==> config.mk <==
export PLATFORM = asap7
export DESIGN_NAME = bus_timer_flat
export DESIGN_NICKNAME = d
export VERILOG_FILES = /design/src/rtl/bus_timer_if.sv /design/src/rtl/bus_timer.sv /design/src/flat_wrapper.sv
export SDC_FILE = /design/constraint.sdc
export NUM_CORES = 1
export LEC_CHECK = 0
export BUFFER_PORTS_ARGS = -buffer_cell BUFx3_ASAP7_75t_R
export CORE_MARGIN = 0.75
export CORE_UTILIZATION = 50
export CORNER = TC
export DETAILED_ROUTE_END_ITERATION = 7
export PLACE_DENSITY = 0.72
export SYNTH_ARGS = -nofsm -noshare
export SYNTH_HDL_FRONTEND = slang
export SYNTH_SLANG_ARGS = --single-unit
==> constraint.sdc <==
# times in ps, capacitances in fF
create_clock -name bus_clk -period 400 [get_ports bus_clk]
set_input_delay 40 -clock bus_clk [delete_from_list [all_inputs] [get_ports bus_clk]]
set_output_delay 40 -clock bus_clk [all_outputs]
set_load 2 [all_outputs]
==> src/rtl/bus_timer_if.sv <==
// CPU bus interface: a single master drives requests, the responder (modport s)
// acknowledges with a one-cycle ready pulse and may raise a level interrupt.
interface Bus;
    logic        clk;
    logic        reset;
    logic        valid;
    logic [31:0] address;
    logic [3:0]  wstrobe;
    logic [31:0] wdata;
    logic        ready;
    logic [31:0] rdata;
    logic        irq;

    modport s (
        input  clk, reset, valid, address, wstrobe, wdata,
        output ready, rdata, irq
    );

    modport m (
        input  clk, reset, ready, rdata, irq,
        output valid, address, wstrobe, wdata
    );
endinterface

==> src/rtl/bus_timer.sv <==
// Memory-mapped timer peripheral. A prescaler divides the clock into count ticks;
// COUNT climbs to LIMIT, wraps to zero and latches PEND, which raises irq when IE=1.
// Register map (address[3:2]): 0 LIMIT, 1 COUNT, 2 CONTROL {PEND,IE,EN}, 3 reserved.
module bus_timer #(
    parameter int unsigned PRESCALE = 1
) (
    Bus.s bus
);

    localparam logic [16:0] PRE_MAX = 17'(PRESCALE - 32'd1);

    // Merge write data into an existing word, one byte per strobe bit.
    function automatic logic [31:0] f_byte_merge(input logic [31:0] i_old,
                                                 input logic [31:0] i_new,
                                                 input logic [3:0]  i_strb);
        logic [31:0] v;
        v = i_old;
        for (int b = 0; b < 4; b++) begin
            if (i_strb[b]) begin
                v[b*8 +: 8] = i_new[b*8 +: 8];
            end else begin
                v[b*8 +: 8] = i_old[b*8 +: 8];
            end
        end
        return v;
    endfunction

    logic [31:0] r_limit;
    logic [31:0] r_count;
    logic [16:0] r_pre;
    logic        r_en;
    logic        r_ie;
    logic        r_pend;
    logic        r_ready;
    logic [31:0] r_rdata;
    logic        r_irq;

    logic [31:0] w_limit_nx;
    logic [31:0] w_count_nx;
    logic [16:0] w_pre_nx;
    logic        w_en_nx;
    logic        w_ie_nx;
    logic        w_pend_nx;
    logic [31:0] w_rdata_nx;

    logic        w_accept;
    logic        w_write;
    logic [1:0]  w_sel;
    logic        w_limit_wr;
    logic        w_count_wr;
    logic        w_ctrl_wr;
    logic        w_tick;
    logic        w_match;
    logic        w_wrap;
    logic        w_unused_addr;

    // A request is taken only while no acknowledge is outstanding, so every
    // transaction occupies two cycles even when valid is held high.
    assign w_accept   = bus.valid & ~r_ready;
    assign w_sel      = bus.address[3:2];
    assign w_write    = w_accept & (bus.wstrobe != 4'b0000);
    assign w_limit_wr = w_write & (w_sel == 2'd0);
    assign w_count_wr = w_write & (w_sel == 2'd1);
    assign w_ctrl_wr  = w_write & (w_sel == 2'd2) & bus.wstrobe[0];
    assign w_tick     = r_en & (r_pre == PRE_MAX);
    assign w_match    = (r_count == r_limit);
    // A bus write to COUNT overrides the tick, so that tick cannot wrap or set PEND.
    assign w_wrap     = w_tick & w_match & ~w_count_wr;

    assign w_unused_addr = ^{bus.address[31:4], bus.address[1:0]};

    // Prescaler advances only while enabled and restarts at zero after each tick.
    always_comb begin
        w_pre_nx = r_pre;
        if (r_en) begin
            if (r_pre == PRE_MAX) begin
                w_pre_nx = 17'd0;
            end else begin
                w_pre_nx = r_pre + 17'd1;
            end
        end else begin
            w_pre_nx = r_pre;
        end
    end

    // Next LIMIT/COUNT: bus write beats the tick; a tick wraps on match, else increments.
    always_comb begin
        w_limit_nx = r_limit;
        w_count_nx = r_count;
        if (w_limit_wr) begin
            w_limit_nx = f_byte_merge(r_limit, bus.wdata, bus.wstrobe);
        end else begin
            w_limit_nx = r_limit;
        end
        if (w_count_wr) begin
            w_count_nx = f_byte_merge(r_count, bus.wdata, bus.wstrobe);
        end else if (w_tick) begin
            if (w_match) begin
                w_count_nx = 32'd0;
            end else begin
                w_count_nx = r_count + 32'd1;
            end
        end else begin
            w_count_nx = r_count;
        end
    end

    // Next CONTROL bits: PEND is write-1-to-clear, and a same-edge wrap keeps it set.
    always_comb begin
        w_en_nx   = r_en;
        w_ie_nx   = r_ie;
        w_pend_nx = r_pend;
        if (w_ctrl_wr) begin
            w_en_nx = bus.wdata[0];
            w_ie_nx = bus.wdata[1];
        end else begin
            w_en_nx = r_en;
            w_ie_nx = r_ie;
        end
        if (w_wrap) begin
            w_pend_nx = 1'b1;
        end else if (w_ctrl_wr && bus.wdata[2]) begin
            w_pend_nx = 1'b0;
        end else begin
            w_pend_nx = r_pend;
        end
    end

    // Read data is taken from the current register values, before this edge's updates.
    always_comb begin
        w_rdata_nx = 32'd0;
        if (w_accept) begin
            case (w_sel)
                2'd0:    w_rdata_nx = r_limit;
                2'd1:    w_rdata_nx = r_count;
                2'd2:    w_rdata_nx = {29'd0, r_pend, r_ie, r_en};
                default: w_rdata_nx = 32'd0;
            endcase
        end else begin
            w_rdata_nx = 32'd0;
        end
    end

    // State and output registers; reset drops any transaction in flight.
    always_ff @(posedge bus.clk) begin
        if (bus.reset) begin
            r_limit <= 32'd0;
            r_count <= 32'd0;
            r_pre   <= 17'd0;
            r_en    <= 1'b0;
            r_ie    <= 1'b0;
            r_pend  <= 1'b0;
            r_ready <= 1'b0;
            r_rdata <= 32'd0;
            r_irq   <= 1'b0;
        end else begin
            r_limit <= w_limit_nx;
            r_count <= w_count_nx;
            r_pre   <= w_pre_nx;
            r_en    <= w_en_nx;
            r_ie    <= w_ie_nx;
            r_pend  <= w_pend_nx;
            r_ready <= w_accept;
            r_rdata <= w_rdata_nx;
            r_irq   <= w_pend_nx & w_ie_nx;
        end
    end

    assign bus.ready = r_ready;
    assign bus.rdata = r_rdata;
    assign bus.irq   = r_irq;

endmodule
==> src/flat_wrapper.sv <==
// flat-port wrapper written by rule: the top's interface ports become plain ports
module bus_timer_flat 
#(
    parameter int unsigned PRESCALE = 1
)
  (bus_clk, bus_reset, bus_valid, bus_address, bus_wstrobe, bus_wdata, bus_ready, bus_rdata, bus_irq);
  Bus bus_i ();
  input wire logic [$bits(bus_i.clk)-1:0] bus_clk;
  input wire logic [$bits(bus_i.reset)-1:0] bus_reset;
  input wire logic [$bits(bus_i.valid)-1:0] bus_valid;
  input wire logic [$bits(bus_i.address)-1:0] bus_address;
  input wire logic [$bits(bus_i.wstrobe)-1:0] bus_wstrobe;
  input wire logic [$bits(bus_i.wdata)-1:0] bus_wdata;
  output wire logic [$bits(bus_i.ready)-1:0] bus_ready;
  output wire logic [$bits(bus_i.rdata)-1:0] bus_rdata;
  output wire logic [$bits(bus_i.irq)-1:0] bus_irq;
  assign bus_i.clk = bus_clk;
  assign bus_i.reset = bus_reset;
  assign bus_i.valid = bus_valid;
  assign bus_i.address = bus_address;
  assign bus_i.wstrobe = bus_wstrobe;
  assign bus_i.wdata = bus_wdata;
  assign bus_ready = bus_i.ready;
  assign bus_rdata = bus_i.rdata;
  assign bus_irq = bus_i.irq;
  bus_timer #(.PRESCALE(PRESCALE)) u_core (.bus(bus_i));
endmodule
After elaboration in Yosys (flattened, before gate mapping):

Index checks and enable logic that the tools add are counted.
W data, S select, Z words.

* latch bits: 0
* bits in read-only memories: 0
* output and inout bits: 34
* logic and storage cells: 63
* memories kept: 0
* bits in registers: 118
* bits of input ports: 71
* memory bits (writable): 0

* reductions and logical operators: 14
* muxes and demuxes: 12
* order comparisons: 0
* multipliers: 0
* div/mod/pow operators: 0
* shift-type cells: 0
* bitwise gates (word level): 13
* $add $sub $neg: 2
* equality and inequality tests: 7

Operators by type and width (count)
* $mux W32: 3
* $pmux W32 S3: 1
* $add A32 B1 Y32 const B: 1
* $eq A32 B32 Y1: 1
* $mux W8: 4
* $add A17 B1 Y17 const B: 1
* $logic_not A17 Y1: 1
* $mux W17: 1
* $reduce_and A2 Y1: 8
* $and A1 B1 Y1: 10
* $ne A2 B2 Y1 const B: 4
* $reduce_bool A4 Y1: 1
* $mux W1: 3
* $not A1 Y1: 3
* $eq A2 B1 Y1 const B: 1
* $eq A2 B2 Y1 const B: 1
* $logic_not A2 Y1: 1
* $reduce_bool A2 Y1: 1
* $reduce_or A2 Y1: 1
* $logic_and A1 B1 Y1: 1

Depth between registers and ports, before layout:

* depth in word-level cells: 9
* depth in mapped cells: 9
* mapped depth without buffers: 6

Least setup slack after synthesis:

Ideal clock, no wire load.

* kind: reg2reg
* start: reg u_core.r_en
* end: reg u_core.r_pre[16]
* required time: 382.7 ps
* stages on the path, launching flop included: 8
* setup slack: 48.2 ps
* arrival: 334.5 ps
* buffers on the path: 1
* library setup time: 17.3 ps
* period minus slack after synthesis: 351.8 ps
* cells stage by stage: DFFHQNx1 BUFx3 OR5x1 OR5x1 OR4x1 OR4x1 XOR2x2 AND2x2

RTL lines
* from (decl): line bus_timer.sv:31 `logic r_en;`
* from (signal assigned): line bus_timer.sv:160 `r_en <= w_en_nx;`
* to (signal assigned): line bus_timer.sv:159 `r_pre <= w_pre_nx;`
* to (decl): line bus_timer.sv:30 `logic [16:0] r_pre;`

Final worst setup path:

* start: reg u_core.r_count[15]
* end: reg u_core.r_count[23]

* word-level cells in the longest chain between the ends: 4
* elaborated cells between the ends (all ways): 5
* those cells by class: add/sub: 1; eq/ne: 1; mux: 3

Ends and longest elaborated chain
* from (decl): line bus_timer.sv:29 `logic [31:0] r_count;`
* from (signal assigned): line bus_timer.sv:158 `r_count <= w_count_nx;`
* $add A32 B1 Y32 / $eq A32 B32 Y1 (equally long branches): line bus_timer.sv:101, bus_timer.sv:66
* $mux W32 *: line bus_timer.sv:98 `if (w_match) begin`
* $mux W32 *: line bus_timer.sv:97 `end else if (w_tick) begin`
* $mux W32 *: line bus_timer.sv:95 `if (w_count_wr) begin`

Every way passes the cells marked *; elsewhere a longest branch is shown, timed or not. The select of a mux whose other input is x is not followed.
A chain may end at the register's enable or synchronous reset.

==> reports/qor.txt <==
Buf/Inv on CP -> 0
Setup_tns -> 0 ps
CP max FO -> 12
Worst-skew pair later-pin latency -> 85 ps
Initial Utilization -> 50.5%
Post-synthesis sequential area ratio -> 37.2%
Status -> finished clean
Avg WL per Cell -> 2.09 um
Top cells by count, synth -> DFFHQNx1, INVx1, NAND2x1
Most common cell in the netlist -> DFFHQNx1
Crit path arrival time -> 433 ps
WHS Path Cells -> 4
# DRC -> 0
Tot Pwr -> 884 uW
Crit Path Category -> flop to flop
Crit path launch type -> flop
Io pins -> 105
Post-synth top flop -> DFFHQNx1
Hold Path Origin -> bus_wdata[25]
Mapped cell area -> 92.4 um^2
Row cnt -> 50
Final setup viols -> 0
CTS clk-pin slew, worst paths -> 14 ps
Largest net degree at the start of global routing -> 51
Gr ovfl total -> 0
Clock Skew -> 7.52 ps
Antenna diodes -> 0
Netlist cell types -> 32
Cell Chain, Critical Path -> OR5x1 -> OR5x1 -> OR5x1 -> XNOR2x1 -> OR3x1 -> AOI221x1
Clk buf depth -> 2
# Post-CTS Setup Buffers -> 0
Achievable Freq -> 2720 MHz
Yosys warnings -> 1
Area growth syn-to-layout -> 17.1%
CTS tree -> built
Measured slew at the worst slew-check pin -> 183 ps
Syn Area/Cell -> 0.132 um^2
Via count -> 6763
Port Buffers -> 74
Worst r2r dst -> u_core.r_count[23]
Gpl congestion -> 0.555
Final hold violations -> 0
Max cap viols -> 0
Ranking of synthesized cells by area -> DFFHQNx1, OA211x2, NAND2x1, XNOR2x2, AOI221x1
Post-synth top area share -> 37.2%
Fin. max-slew vios -> 0
Vias/cell -> 7.34
FF-to-FF path depth -> 6
Vias in the first global route -> 6332
Core Area -> 183 um^2
Area leader, netlist -> DFFHQNx1
Die H -> 15.1 um
Reg-to-Reg Start -> u_core.r_count[15]
Initial drt markers -> 170
Crit-path leading delay family -> simple AND/OR/NAND/NOR gates
Die Area -> 228 um^2
FF+latch count, synth -> 118
CTS Hold Bufs -> 39
Worst Setup SP -> u_core.r_count[15]
Routed Antenna Nets -> 0
Nets@finish -> 880
Share of cells above drive strength 1 -> 39.1%
Pleak -> 105 nW
Crit-path slowest cell -> OR5x1
Die W -> 15.1 um
Worst EP required -> 465 ps
Asr flop ratio synth -> 0%
All-Layer GR Usage -> 10.6%
First-pass GRT wire length -> 3070 um
CP dominant cell by count -> OR5x1
Post-DP HPWL -> 1340 um
Rel. slew slack -> 43.0%
Slowest stage delay, CP -> 87 ps
DRT Pass-1 Iters -> 4
Worst hold path class -> primary input to flop
Min Clock Period, post-route -> 368 ps
Syn_nets -> 772
Reg-to-reg slack, setup -> 32 ps
Tcrit/Tclk final -> 92.0%
Hold endpoint -> u_core.r_count[25]
Final WL -> 1930 um
RSZ-0062 raised after global routing -> no
Post-CTS sizing -> 0
Pwr/cell area -> 8170 mW/mm^2
Root Buffer -> BUFx4
CTS H-tree depth -> 4
CTS Sinks -> 118
Num CTS Buffers -> 17
Critical Path End Type -> flop
Max IR drop VDD -> 2.72 mV
Final Util -> 59.1%
Syn Inst Count -> 701
## state kept, by name, indices dropped and copies added (netlist names)
signal,cells
u_core.bus.rdata,32
u_core.r_count,32
u_core.r_limit,32
u_core.r_pre,17
u_core.bus.irq,1
u_core.bus.ready,1
u_core.r_en,1
u_core.r_ie,1
u_core.r_pend,1
## cells in the final DEF (no fill, tap or decap), types with 11 or more instances in the layout
cell / netlist / layout
OR3x1: 47 / 47
OR4x1: 20 / 20
OR2x2: 11 / 11
DFFHQNx1: 118 / 118
BUFx2: 48 / 46
AND3x1: 15 / 15
AO21x1: 40 / 40
BUFx10: 0 / 19
XNOR2x2: 35 / 35
AOI21x1: 11 / 11
INVx1: 81 / 81
BUFx3: 7 / 105
AND2x2: 18 / 18
OAI21x1: 24 / 24
AOI221x1: 26 / 26
NAND2x1: 70 / 70
OA211x2: 65 / 65
## power breakdown
group	internal [mW]	leakage, nW	switching, mW	total, mW
combinational	0.0627	72.3	0.0599	0.123
clock	0.245	7.11	0.138	0.382
sequential	0.368	26.0	0.0107	0.378
## kinds of logic after synthesis
kind of cell,share of synthesized area [%]
buffers and inverters,8.72
AND/OR/NAND/NOR,21.3
AO/OA/AOI/OAI,24.6
XOR/XNOR,8.08
flip-flops,37.2
## layer usage
metal  part of all wire, %  global-route usage [%]  vias up  wire, um
M1                       -                       -     2653         -
M2                      37                    23.3     3639       707
M3                      52                    22.3      405       993
M4                     9.4                    3.37       66       181
M5                     2.3                    2.51        0        44
M6                       0                       0        0         0
M7                       0                       0        -         0
## per-stage QoR
step           hold WS [ps]  instance area (um^2)  worst slack [ps]  std cells
6_report               3.17                   108              32.1        921
3_3_place_gp           64.0                   100              37.2        849
4_1_cts               0.355                   108              31.9        919
3_5_place_dp           64.5                   100              33.9        849
5_1_grt              0.0507                   108              22.6        921
2_1_floorplan          48.9                  92.4              48.2        701
## worst reg2reg max path: stages, from the launching register on
cell,delay (ps)
DFFHQNx1,54
OR5x1,69
OR5x1,89
OR5x1,65
XNOR2x1,25
OR3x1,32
AOI221x1,16
## area by class of cell
| type | count | area (um^2) |
|---|---|---|
| clock buffers | 31 | 5.04 |
| fillers | 920 | 74.8 |
| inverters | 81 | 3.54 |
| multi-input cells | 444 | 50.0 |
| flip-flops and latches | 118 | 34.4 |
| well taps | 100 | 2.92 |
| repair buffers | 147 | 12.3 |
## worst max path at each step
stage | slack, ps | cells past startpoint | end
after global routing | 23 | 6 | u_core.r_pre[16]
after detailed placement | 34 | 6 | u_core.r_pre[16]
final | 32 | 6 | u_core.r_count[23]
after CTS | 32 | 6 | u_core.r_pre[16]
after floorplan | 48 | 7 | u_core.r_pre[16]
after global placement | 37 | 6 | u_core.r_pre[16]
No activity file was read; power rests on OpenSTA's default activity.
